**config.mk**
```make
export PLATFORM = ihp-sg13g2
export DESIGN_NAME = int_sched
export DESIGN_NICKNAME = d
export VERILOG_FILES = /design/src/rtl/int_sched.sv
export SDC_FILE = /design/constraint.sdc
export NUM_CORES = 1
export LEC_CHECK = 0
export BUFFER_PORTS_ARGS = -buffer_cell sg13g2_buf_2
export CAP_MARGIN = 0
export CORE_AREA = 18 18 81 84
export CTS_CLUSTER_DIAMETER = 100
export DETAILED_ROUTE_END_ITERATION = 6
export DIE_AREA = 0 0 99 102
export GPL_TIMING_DRIVEN = 1
export PLACE_DENSITY = 0.73
export SYNTH_ARGS = -nofsm -noshare
export SYNTH_HDL_FRONTEND = slang
export SYNTH_SLANG_ARGS = --single-unit
```
**constraint.sdc**
```tcl
create_clock -name T3 -period 2.2 [get_ports T3]
set_input_delay 0 -clock T3 [delete_from_list [all_inputs] [get_ports T3]]
set_output_delay 0 -clock T3 [all_outputs]
set_load 0.01 [all_outputs]
```
**src/rtl/int_sched.sv**
```systemverilog
// Vectored interrupt scheduler: captures request edges, picks the highest-priority
// eligible source, and hands the controller a vector on acknowledge.
module int_sched #(
  parameter int          NREQ     = 4,
  parameter logic [7:0]  VEC_BASE = 8'hE0,
  localparam int         IDW      = (NREQ > 1) ? $clog2(NREQ) : 1
) (
  input  logic            T3,
  input  logic            CLR,
  input  logic [NREQ-1:0] IRQ,
  input  logic            LDEN,
  input  logic [NREQ-1:0] EN_IN,
  input  logic            EI_SET,
  input  logic            EI_CLR,
  input  logic            INTA,
  input  logic            IRET,
  output logic            INTR,
  output logic            VEC_VALID,
  output logic [7:0]      VECTOR,
  output logic [IDW-1:0]  ACT_ID,
  output logic [NREQ-1:0] PEND,
  output logic [NREQ-1:0] ISR,
  output logic            IE
);

  typedef enum logic [1:0] {IDLE, ASSERT, VEC} state_t;

  state_t          state_reg, state_next;
  logic [NREQ-1:0] irq_q_reg, pend_reg, pend_next, en_reg, en_next, isr_reg, isr_next;
  logic            ie_reg, ie_next, arm_reg;
  logic            intr_reg, intr_next, vec_valid_reg, vec_valid_next;
  logic [7:0]      vector_reg, vector_next;
  logic [IDW-1:0]  act_id_reg, act_id_next;

  logic [NREQ-1:0] capture, elig, below_isr, win_onehot, iret_clr;
  logic [IDW-1:0]  win_id;
  logic            win_any, ack;

  function automatic logic [NREQ-1:0] lowest_bit(input logic [NREQ-1:0] v);
    return v & (~v + NREQ'(1));
  endfunction

  // Capture is held off for the first edge after reset so lines already high are ignored.
  genvar gi;
  generate
    for (gi = 0; gi < NREQ; gi++) begin : g_cap
      assign capture[gi] = arm_reg & IRQ[gi] & ~irq_q_reg[gi];
    end
  endgenerate

  // Only sources strictly above the highest-priority in-service source may nest.
  assign below_isr  = lowest_bit(isr_reg) - NREQ'(1);
  assign elig       = pend_reg & en_reg & ~isr_reg;
  assign win_onehot = lowest_bit(elig & below_isr);
  assign win_any    = |win_onehot;
  assign iret_clr   = IRET ? lowest_bit(isr_reg) : '0;

  always_comb begin
    win_id = '0;
    for (int i = 0; i < NREQ; i++) begin
      if (win_onehot[i]) win_id = win_id | IDW'(i);
    end
  end

  always_comb begin
    state_next = state_reg;
    ack        = 1'b0;
    case (state_reg)
      IDLE:    if (ie_reg && win_any) state_next = ASSERT;
      ASSERT: begin
        if (!ie_reg || !win_any) begin
          state_next = IDLE;
        end else if (INTA) begin
          ack        = 1'b1;
          state_next = VEC;
        end
      end
      VEC:     state_next = IDLE;
      default: state_next = IDLE;
    endcase
  end

  always_comb begin
    pend_next      = (pend_reg & ~(ack ? win_onehot : '0)) | capture;
    isr_next       = (isr_reg & ~iret_clr) | (ack ? win_onehot : '0);
    en_next        = LDEN ? EN_IN : en_reg;
    ie_next        = ie_reg;
    if (ack)                 ie_next = 1'b0;
    else if (EI_CLR)         ie_next = 1'b0;
    else if (IRET || EI_SET) ie_next = 1'b1;
    act_id_next    = ack ? win_id : act_id_reg;
    vector_next    = ack ? VEC_BASE + {{(6-IDW){1'b0}}, win_id, 2'b00} : vector_reg;
    intr_next      = (state_next == ASSERT);
    vec_valid_next = (state_next == VEC);
  end

  always_ff @(negedge T3 or negedge CLR) begin
    if (!CLR) begin
      state_reg     <= IDLE;
      irq_q_reg     <= '0;
      pend_reg      <= '0;
      en_reg        <= '0;
      isr_reg       <= '0;
      ie_reg        <= 1'b0;
      arm_reg       <= 1'b0;
      intr_reg      <= 1'b0;
      vec_valid_reg <= 1'b0;
      vector_reg    <= '0;
      act_id_reg    <= '0;
    end else begin
      state_reg     <= state_next;
      irq_q_reg     <= IRQ;
      pend_reg      <= pend_next;
      en_reg        <= en_next;
      isr_reg       <= isr_next;
      ie_reg        <= ie_next;
      arm_reg       <= 1'b1;
      intr_reg      <= intr_next;
      vec_valid_reg <= vec_valid_next;
      vector_reg    <= vector_next;
      act_id_reg    <= act_id_next;
    end
  end

  assign INTR      = intr_reg;
  assign VEC_VALID = vec_valid_reg;
  assign VECTOR    = vector_reg;
  assign ACT_ID    = act_id_reg;
  assign PEND      = pend_reg;
  assign ISR       = isr_reg;
  assign IE        = ie_reg;

endmodule
```
**ihp-sg13g2_excerpts/config.mk**
```make
# From ihp-sg13g2/config.mk (excerpt)
# A value set with ?= is a default, which the design's own settings replace.
export DONT_USE_CELLS += \
sg13g2_lgcp_1 \
sg13g2_sighold \
sg13g2_slgcp_1 \
sg13g2_dfrbp_2
export IO_PLACER_V ?= Metal2
export IO_PLACER_H ?= Metal3
export CORE_MARGIN ?= 17.5
export PLACE_DENSITY ?= 0.65
export MIN_ROUTING_LAYER    ?= Metal2
export MAX_ROUTING_LAYER    ?= Metal5
```
**ihp-sg13g2_excerpts/tech.lef**
```lef
# From ihp-sg13g2/lef/sg13g2_tech.lef (excerpt)
LAYER Metal2
  TYPE ROUTING ;
  DIRECTION VERTICAL ;
  PITCH 0.48 ;
  WIDTH 0.20 ;
END Metal2
LAYER Metal3
  TYPE ROUTING ;
  DIRECTION HORIZONTAL ;
  PITCH 0.42 ;
  WIDTH 0.20 ;
END Metal3
LAYER Metal4
  TYPE ROUTING ;
  DIRECTION VERTICAL ;
  PITCH 0.48 ;
  WIDTH 0.20 ;
END Metal4
LAYER Metal5
  TYPE ROUTING ;
  DIRECTION HORIZONTAL ;
  PITCH 0.42 ;
  WIDTH 0.20 ;
END Metal5
# From ihp-sg13g2/lef/sg13g2_stdcell.lef (excerpt)
SITE CoreSite
  CLASS CORE ;
  SIZE 0.48 BY 3.78 ;
END CoreSite
```
**ihp-sg13g2_excerpts/setRC.tcl**
```tcl
# From ihp-sg13g2/setRC.tcl (excerpt)
# kohm/um and pF/um, for estimates until the routed wires are extracted.
set_layer_rc -layer Metal2 -resistance 2.53519E-03 -capacitance 1.69121E-04
set_layer_rc -layer Metal3 -resistance 1.54329E-03 -capacitance 1.82832E-04
set_layer_rc -layer Metal4 -resistance 6.31424E-04 -capacitance 1.66454E-04
set_layer_rc -layer Metal5 -resistance 6.84051E-04 -capacitance 8.57431E-05
set_wire_rc -signal -resistance 2.07259E-03 -capacitance 1.73072E-04
set_wire_rc -clock -resistance 2.48603E-03 -capacitance 1.44812E-04
```
**ihp-sg13g2_excerpts/cells.lib**
```liberty
/* An excerpt, not the whole library; the values are those that the flow read. It holds, for a
   selection of cell families, the type with the most total area after synthesis (run 1). The tables
   are samples, cut to their first index points. Everything else is left out. */
/* ihp-sg13g2/lib/sg13g2_stdcell_typ_1p20V_25C.lib */
library (sg13g2_stdcell_typ_1p20V_25C) {
  delay_model : table_lookup;
  capacitive_load_unit (1,pf);
  leakage_power_unit : "1pW";
  time_unit : "1ns";
  voltage_unit : "1V";
  nom_temperature : 25;
  nom_voltage : 1.2;
  operating_conditions (sg13g2_stdcell_typ_1p20V_25C) {
    process : 1;
    temperature : 25;
    voltage : 1.2;
  }
  power_lut_template (POWER_7x7ds1) {
    variable_1 : input_transition_time;
    variable_2 : total_output_net_capacitance;
  }
  power_lut_template (passive_POWER_7x1ds1) {
    variable_1 : input_transition_time;
  }
  cell (sg13g2_dfrbpq_1) {
    area : 48.9888;
    cell_leakage_power : 510.516;
    pin (Q) {
      direction : "output";
      function : "IQ";
    }
    pin (CLK) {
      direction : "input";
      capacitance : 0.00276968;
      rise_capacitance : 0.00296935;
      fall_capacitance : 0.00253673;
      internal_power () {
        rise_power (passive_POWER_7x1ds1) {
          index_1 ("0.0186, 0.0966, 0.174");
          values ( \
            "0.0110468, 0.0106605, 0.0106869" \
          );
        }
      }
    }
    pin (D) {
      direction : "input";
      capacitance : 0.00141962;
      rise_capacitance : 0.00140953;
      fall_capacitance : 0.00142972;
    }
    pin (RESET_B) {
      direction : "input";
      capacitance : 0.00508666;
      rise_capacitance : 0.00509659;
      fall_capacitance : 0.00507838;
    }
    ff (IQ,IQN) {
      clear : "RESET_B'";
      clocked_on : "CLK";
      next_state : "D";
    }
  }
  cell (sg13g2_mux2_1) {
    area : 18.144;
    cell_leakage_power : 246.339;
    pin (X) {
      direction : "output";
      function : "(!S*A0)+(S*A1)";
      internal_power () {
        related_pin : "S";
        rise_power (POWER_7x7ds1) {
          index_1 ("0.0186, 0.0966");
          index_2 ("0.001, 0.0234, 0.039");
          values ( \
            "0.00907677, 0.00945737, 0.00948487", \
            "0.00898543, 0.00934673, 0.00940513" \
          );
        }
      }
    }
    pin (A0) {
      direction : "input";
      capacitance : 0.00278055;
      rise_capacitance : 0.00282301;
      fall_capacitance : 0.00273808;
    }
    pin (A1) {
      direction : "input";
      capacitance : 0.00288461;
      rise_capacitance : 0.0029269;
      fall_capacitance : 0.00284232;
    }
    pin (S) {
      direction : "input";
      capacitance : 0.00505031;
      rise_capacitance : 0.00509659;
      fall_capacitance : 0.00500403;
    }
  }
  cell (sg13g2_nand2_1) {
    area : 7.2576;
    cell_leakage_power : 81.2456;
    pin (Y) {
      direction : "output";
      function : "!(A*B)";
    }
    pin (A) {
      direction : "input";
      capacitance : 0.00288593;
      rise_capacitance : 0.00292764;
      fall_capacitance : 0.00284422;
    }
    pin (B) {
      direction : "input";
      capacitance : 0.00297812;
      rise_capacitance : 0.00309603;
      fall_capacitance : 0.0028602;
    }
  }
}
```
# The excerpt's cells in the synthesized netlist (run 1)
synth_cells_by_type:
  columns: ["lib_cell", "n", "total_area_um2"]
  rows:
  - ["dfrbpq_1", 23, 1126.7]
  - ["mux2_1", 4, 72.6]
  - ["nand2_1", 9, 65.3]
  - ["types not in the excerpt (20)", 60, 569.6]
  - ["all cells", 96, 1834.2]

==> metrics.cfg, run 1 <==
[run_status]
status=complete, no violations

[clock_network]
clk_pin_slew_worst_paths_ps=30
h-tree-depth=2
cts_setup_buffers=0
cts_resized=0
worstSkewPairLatency_ps=230
cts_tree=done
cts_root_buffer=buf_2
clockBufferDepth=2
cts_hold_buf=0
cts_buffers=5
clock-sinks=23

[final_layout]
final_layout_size_suffix_gt1_frac=0.277
seq_area_sq_um=1130
diodes=0
stdcell_area_sq_um=2290
syn2layout_area_growth_pct=24.7
multi_input_area_sq_um=599
final_nets=171
fillers=236

[sta]
layout_setup_ws_ps=536
finalHoldViolations=0
tns_ps=0
rsz0062_at_grt=false
drv_slew=0
setup-violations-final=0
fanout_violations=0
max-slew-margin-rel=0.911
fin_worst_skew_ps=7.91
worst_pin_slew_ps=224

[critical_path]
r2r-end=ISR[2]$_DFF_NN0_
cp_cell_sequence=buf_2
crit_fanout=5
setup.worst_path.start=ISR[1]$_DFF_NN0_
setup.worst_path.end_class=primary output
cpPeakStageDelay_ps=230
crit_buf_inv=1
path_depth=1
required_ps=2200
cp_slowest_cell=dfrbpq_1
path_delay_family=flip-flops
crit_arrival_ps=1660
start_kind=register
r2r_start=ISR[0]$_DFF_NN0_
reg2reg_slack_ps=1210
reg2regPathDepth=5
endpoint=ISR[1]
crit_type=reg2out

[placement]
dpl.hpwl_microns=2640
dp_worst_setup_slack_ps=446
place_congestion=0.513
io_buffers=32
placed_cell_area_sq_um=2120

[die]
io_pins=36
placementRows=17
die_w_microns=99
die_h_microns=102
well_tap_count=0
initial_core_util=0.457
core-area_sq_um=4010
die_area_sq_um=10100

[routing]
first_pass_iters=4
post_drt_wl_per_cell_microns=22.5
wl_microns=3490
drt_iter0_drc=45
via_count=821
drc=0
vias_per_cell=5.30
final_antenna_net_count=0

[power]
vdd_drop_max_uv=2840
power_per_cell_area_nw_per_um2=446
p_leak_nw=117

[global_routing]
gr-total-overflow=0
antenna_found_initial=0
grt_usage=0.0521
grt_max_degree=9
grt_pass1_vias=825
grt_pass1_wl_microns=5510

[logic_synthesis]
ys_ff_latch=23
synthCells=96
syn_avg_cell_area_sq_um=19.1
ys.flop_type=dfrbpq_1
ys_warn_count=1
syn-cell-area_sq_um=1830
yosys.cell_types.count=23
seq_area_frac_synth=0.614

[worst_hold_path]
hp-start=irq_q_reg[1]$_DFF_NN0_
worstHoldPathType=reg2reg

[job]
max-cap-violations=0

==> layout by cell type, fill, tap and decap left out, drive strengths merged <==
cell type,instances
nor3,5
dfrbpq,23
mux2,4
nor2,5
or2,3
or3,1
nand3b,5
tielo,3
a21oi,5
a22oi,3
nand2,9
buf,41
and4,2
o21ai,5
a21o,5
nand2b,3
tiehi,1
inv,31
nor2b,1
==> layer usage <==
metal / share of wire / wire, microns / global-route usage
Metal2: 0.54 / 1900 / 0.132
Metal3: 0.43 / 1490 / 0.0818
Metal4: 0.030 / 103 / 0
Metal5: 0 / 0 / 0
==> metrics by stage <==
stage | utilization | hold WS (ps) | power (mW) | std cells
after global routing | 0.571 | 326 | 1.08 | 155
after detailed placement | 0.528 | 300 | 0.849 | 127
after floorplan | - | 288 | 0.775 | 98
after global placement | 0.528 | 286 | 0.845 | 127
after CTS | 0.571 | 309 | 1.02 | 155
final | 0.571 | 306 | 1.02 | 155
==> cell usage after synthesis (all sizes together) (2+ instances only) <==
cell type   n  area share
nand2b      3       0.015
or2         3       0.016
nor2        5       0.024
dfrbpq     23        0.61
a22oi       3       0.018
nand2       9       0.036
a21o        5       0.035
nand3b      5       0.035
and4        2       0.016
inv         8       0.024
mux2        4       0.040
nor3        5       0.029
a21oi       5       0.028
buf         7       0.028
o21ai       5       0.025
==> worst min path at each step <==
stage	end	depth (start not counted)
2_1_floorplan	PEND[2]$_DFF_NN0_	2
6_report	PEND[1]$_DFF_NN0_	2
3_3_place_gp	VECTOR[3]$_DFFE_NN0P_	2
3_5_place_dp	PEND[0]$_DFF_NN0_	2
4_1_cts	PEND[1]$_DFF_NN0_	2
5_1_grt	PEND[3]$_DFF_NN0_	2
==> cell families after synthesis <==
| kind of cell | Yosys count | synth area share |
|---|---|---|
| AO/OA/AOI/OAI | 18 | 0.105 |
| buffers and inverters | 15 | 0.0514 |
| other | 2 | 0.00791 |
| multiplexers | 4 | 0.0396 |
| flip-flops | 23 | 0.614 |
| AND/OR/NAND/NOR | 34 | 0.182 |
==> power by group <==
group | switching [mW] | internal (mW)
logic | 0.0833 | 0.0732
clock network | 0.143 | 0.0792
registers | 0.0228 | 0.618
==> area by class of cell <==
cell class                      instances  area share
Sequential cell                        23       0.492
Multi-Input combinational cell         56       0.262
Timing Repair Buffer                   36       0.140
Clock inverter                         24      0.0571
Clock buffer                            5      0.0198
Inverter                                7      0.0167
Tie cell                                4      0.0127
Note: power is estimated with default switching activity, not from simulation.
==> run 2: changes to the inputs <==
==> config.mk (replaced) <==
export PLATFORM = ihp-sg13g2
export DESIGN_NAME = int_sched
export DESIGN_NICKNAME = d
export VERILOG_FILES = /design/src/rtl/int_sched.sv
export SDC_FILE = /design/constraint.sdc
export NUM_CORES = 1
export LEC_CHECK = 0
export ABC_AREA = 1
export BUFFER_PORTS_ARGS = -buffer_cell sg13g2_buf_2
export CAP_MARGIN = 0
export CORE_UTILIZATION = 44
export CTS_CLUSTER_DIAMETER = 100
export DETAILED_ROUTE_END_ITERATION = 6
export GPL_TIMING_DRIVEN = 1
export PLACE_DENSITY = 0.72
export SYNTH_ARGS = -nofsm -noshare
export SYNTH_HDL_FRONTEND = slang
export SYNTH_SLANG_ARGS = --single-unit
==> constraint.sdc (replaced) <==
create_clock -name T3 -period 1.5 [get_ports T3]
set_input_delay 0 -clock T3 [delete_from_list [all_inputs] [get_ports T3]]
set_output_delay 0 -clock T3 [all_outputs]
set_load 0.01 [all_outputs]
==> metrics.cfg, run 2 <==
[critical_path]
crit_buf_inv=1
cp_slowest_cell=dfrbpq_1
cp_cell_sequence=buf_2
crit_type=reg2out
crit_fanout=6
cpPeakStageDelay_ps=250
start_kind=register
setup.worst_path.end_class=primary output
path_delay_family=flip-flops
required_ps=1500
crit_arrival_ps=1340

[logic_synthesis]
ys_ff_latch=23
synth.most_common_cell=nand2_1
ys_top_cells_by_count=24 x nand2_1, 23 x dfrbpq_1, 10 x inv_1
yosysTopAreaCell=dfrbpq_1
syn_avg_cell_area_sq_um=17.7
ys_warn_count=1
syn-cell-area_sq_um=1810
synth_largest_type_area_fraction=0.623
ys_top_cells_by_area=dfrbpq_1 62%, nand2_1 9.6%, mux2_1 4.0%
yosys.cell_types.count=19
seq_area_frac_synth=0.623
synthCells=102
ys.flop_type=dfrbpq_1

[sta]
finalHoldViolations=0
max-slew-margin-rel=0.912
setup-violations-final=0
whs_ps=299
fin_worst_skew_ps=12.7
rsz0062_at_grt=false
tns_ps=0
drv_slew=0
fanout_violations=0
worst_pin_slew_ps=219

[power]
vdd_drop_max_uv=8150
p_leak_nw=106
power_per_cell_area_nw_per_um2=666

[placement]
dpl.hpwl_microns=2550
io_buffers=32
place_congestion=0.479

[die]
well_tap_count=0
core-area_sq_um=3830
initial_core_util=0.472
io_pins=36
placementRows=16
die_h_microns=99.1
die_area_sq_um=9820
die_w_microns=99.1

[routing]
vias_per_cell=4.98
wl_microns=3380
via_count=802
first_pass_iters=4
post_drt_wl_per_cell_microns=21.0
final_antenna_net_count=0
drc=0
drt_iter0_drc=79

[global_routing]
grt_pass1_wl_microns=5380
gr-total-overflow=0
grt_max_degree=9
grt_usage=0.0521
grt_pass1_vias=832
antenna_found_initial=0

[clock_network]
clockBufferDepth=2
h-tree-depth=2
cts_root_buffer=buf_2
cts_tree=done
worstSkewPairLatency_ps=230
cts_resized=0
clk_pin_slew_worst_paths_ps=30
cts_buffers=5
cts_hold_buf=0
clock-sinks=23
cts_setup_buffers=0

[run_status]
status=complete, no violations

[final_layout]
syn2layout_area_growth_pct=25.2
final_layout_size_suffix_gt1_frac=0.248
final_common_cell=buf_2
diodes=0
final_cell_mix=38 x buf_2, 33 x inv_1, 24 x nand2_1
final_nets=177

[worst_hold_path]
worstHoldPathType=reg2reg

[job]
max-cap-violations=0

run 2: cell count changes after synthesis, moves of 3 or more:
| cell | previous run | this run |
|---|---|---|
| a22oi_1 | 3 | 0 |
| nor2_1 | 3 | 6 |
| nand4_1 | 0 | 4 |
| nand2_1 | 9 | 24 |
| a21o_1 | 5 | 0 |
run 2: layout make-up:
class,count,area (sq um)
multi-input cells,60,561
fillers,234,1570
repair buffers,36,321
tie cells,4,29.0
clock buffers,5,45.4
flip-flops and latches,23,1130
inverters,9,49.0
clock inverters,24,131
run 2: worst reg2reg max path, stage by stage, from the launching register on:
cell and delay [ps]:
dfrbpq_1 230, nor3_2 170, nand2_1 100, nand3_1 110, nand3_1 210, o21ai_1 140
run 2: layer usage:
metal,GRT usage,wire length [microns]
Metal3,0.0824,1460
Metal2,0.132,1840
Metal5,0,4
Metal4,0,71
run 2: final timing paths:
path,slack (ps),cells after the start,startpoint,end
min in group asynchronous,740,1,CLR,ISR[3]$_DFF_NN0_
worst min register to register,300,2,PEND[1]$_DFF_NN0_,PEND[1]$_DFF_NN0_
max in group asynchronous,510,2,CLR,ISR[1]$_DFF_NN0_
worst max register to register,420,5,ISR[0]$_DFF_NN0_,ACT_ID[0]$_DFFE_NN0P_
worst max-delay path,160,1,ISR[0]$_DFF_NN0_,ISR[0]
worst min-delay path,300,2,PEND[1]$_DFF_NN0_,PEND[1]$_DFF_NN0_
run 2: kinds of logic (layout without fill, tap and decap cells):
logic type             after synthesis  count (layout)  synth area share
AO/OA/AOI/OAI                        7               7            0.0351
buffers and inverters               17              74            0.0582
flip-flops                          23              23             0.623
multiplexers                         4               4            0.0402
other                                2               4           0.00803
AND/OR/NAND/NOR                     49              49             0.235
run 2: per-stage QoR:
stage / area (sq um) / instances / worst slack, ps / power, mW / util
final: 2260 / 161 / 159 / 1.51 / 0.590
after global routing: 2260 / 161 / 105 / 1.60 / 0.590
after CTS: 2260 / 161 / 150 / 1.52 / 0.590
after detailed placement: 2090 / 133 / 50.1 / 1.26 / 0.546
after global placement: 2090 / 133 / 92.5 / 1.25 / 0.546
after floorplan: 1820 / 104 / 200 / 1.15 / -
run 2: power breakdown:
part           total, mW  switching (mW)  internal [mW]
combinational      0.232           0.123          0.109
clock              0.328           0.211          0.116
sequential         0.946          0.0342          0.912
total               1.51           0.368           1.14
==> run 3: changes to the inputs <==
==> config.mk (replaced) <==
export PLATFORM = ihp-sg13g2
export DESIGN_NAME = int_sched
export DESIGN_NICKNAME = d
export VERILOG_FILES = /design/src/rtl/int_sched.sv
export SDC_FILE = /design/constraint.sdc
export NUM_CORES = 1
export LEC_CHECK = 0
export BUFFER_PORTS_ARGS = -buffer_cell sg13g2_buf_2
export CAP_MARGIN = 0
export CORE_UTILIZATION = 45
export CTS_CLUSTER_DIAMETER = 100
export DETAILED_ROUTE_END_ITERATION = 6
export GPL_TIMING_DRIVEN = 1
export PLACE_DENSITY = 0.73
export SYNTH_ARGS = -nofsm -noshare
export SYNTH_HDL_FRONTEND = slang
export SYNTH_SLANG_ARGS = --single-unit
==> metrics.cfg, run 3 (same netlist as run 1, synthesis figures left out) <==
[routing]
post_drt_wl_per_cell_microns=21.6
final_antenna_net_count=0
metal2_length_microns=1910
first_pass_iters=4
wl_microns=3350
wl_metal4_microns=90
vias_per_cell=5.07
metal3_length_microns=1350
drc=0
drt_iter0_drc=93
via_count=786

[clock_network]
cts_setup_buffers=0
cts_hold_buf=0
clockBufferDepth=2
cts_resized=0
cts_root_buffer=buf_2
worstSkewPairLatency_ps=230
clk_pin_slew_worst_paths_ps=30
clock-sinks=23
cts_tree=done
h-tree-depth=2
cts_buffers=5

[global_routing]
antenna_found_initial=0
grt_usage=0.0517
gr-total-overflow=0
grt_pass1_vias=825
grt_max_degree=9
grt_pass1_wl_microns=5210

[sta]
fanout_violations=0
max-slew-margin-rel=0.936
finalHoldViolations=0
whs_ps=297
layout_setup_ws_ps=193
drv_slew=0
rsz0062_at_grt=false
tns_ps=0
fin_worst_skew_ps=10.5
worst_pin_slew_ps=162
setup-violations-final=0

[final_layout]
diodes=0
final_cell_mix=39 x buf_2, 31 x inv_1, 23 x dfrbpq_1
fillers=228
final_nets=171
final_common_cell=buf_2
syn2layout_area_growth_pct=24.9
final_layout_size_suffix_gt1_frac=0.290

[critical_path]
crit_type=reg2out
setup.worst_path.end_class=primary output
cp_slowest_cell=dfrbpq_1
crit_arrival_ps=1310
cp_cell_sequence=buf_2
crit_buf_inv=1
path_delay_family=flip-flops
crit_fanout=5
required_ps=1500
cpPeakStageDelay_ps=220
start_kind=register

[die]
die_h_microns=98.8
initial_core_util=0.479
io_pins=36
core-area_sq_um=3830
die_area_sq_um=9770
die_w_microns=98.8
well_tap_count=0
placementRows=16

[placement]
place_congestion=0.478
io_buffers=32
dpl.hpwl_microns=2600
dp_worst_setup_slack_ps=79.2

[job]
max-cap-violations=0

[power]
power_per_cell_area_nw_per_um2=647
power.total_mw=1.48
vdd_drop_max_uv=4180
p_leak_nw=104

[run_status]
status=complete, no violations

[worst_hold_path]
worstHoldPathType=reg2reg

[run 3: where the power goes]
| group | internal (mW) | total [mW] | switching, mW |
|---|---|---|---|
| registers | 0.906 | 0.939 | 0.0331 |
| logic | 0.108 | 0.227 | 0.120 |
| clock network | 0.116 | 0.315 | 0.199 |
[run 3: per-stage QoR]
step	cells	cell area (sq um)	util
after floorplan	98	1850	-
after global placement	127	2120	0.554
after detailed placement	127	2120	0.554
after CTS	155	2290	0.598
after global routing	155	2290	0.598
final	155	2290	0.598
[run 3: layer usage]
layer   part of all wire  track usage  vias to the layer above
Metal3              0.40       0.0759                       10
Metal2              0.57        0.139                      328
Metal5                 0            0                        -
Metal1                 -            -                      448
Metal4             0.027            0                        0
[run 3: layout make-up]
cell class | count | area [sq um] | share of cell area
clock inverters | 24 | 131 | 0.0570
flip-flops and latches | 23 | 1130 | 0.492
tie cells | 4 | 29.0 | 0.0127
inverters | 7 | 38.1 | 0.0166
repair buffers | 36 | 323 | 0.141
clock buffers | 5 | 45.4 | 0.0198
multi-input cells | 56 | 599 | 0.261
[run 3: path summary, 6_finish.rpt]
kind                                       start                      to  slack (ps)  cells past startpoint
max                             ISR[1]$_DFF_NN0_                  ISR[1]         190                      1
max in group asynchronous                    CLR  irq_q_reg[0]$_DFF_NN0_         560                      2
max reg2reg                     ISR[0]$_DFF_NN0_        ISR[3]$_DFF_NN0_         510                      5
min                        ACT_ID[0]$_DFFE_NN0P_   ACT_ID[0]$_DFFE_NN0P_         300                      2
min reg2reg                ACT_ID[0]$_DFFE_NN0P_   ACT_ID[0]$_DFFE_NN0P_         300                      2
min in group asynchronous                    CLR   en_reg[2]$_DFFE_NN0P_         740                      1
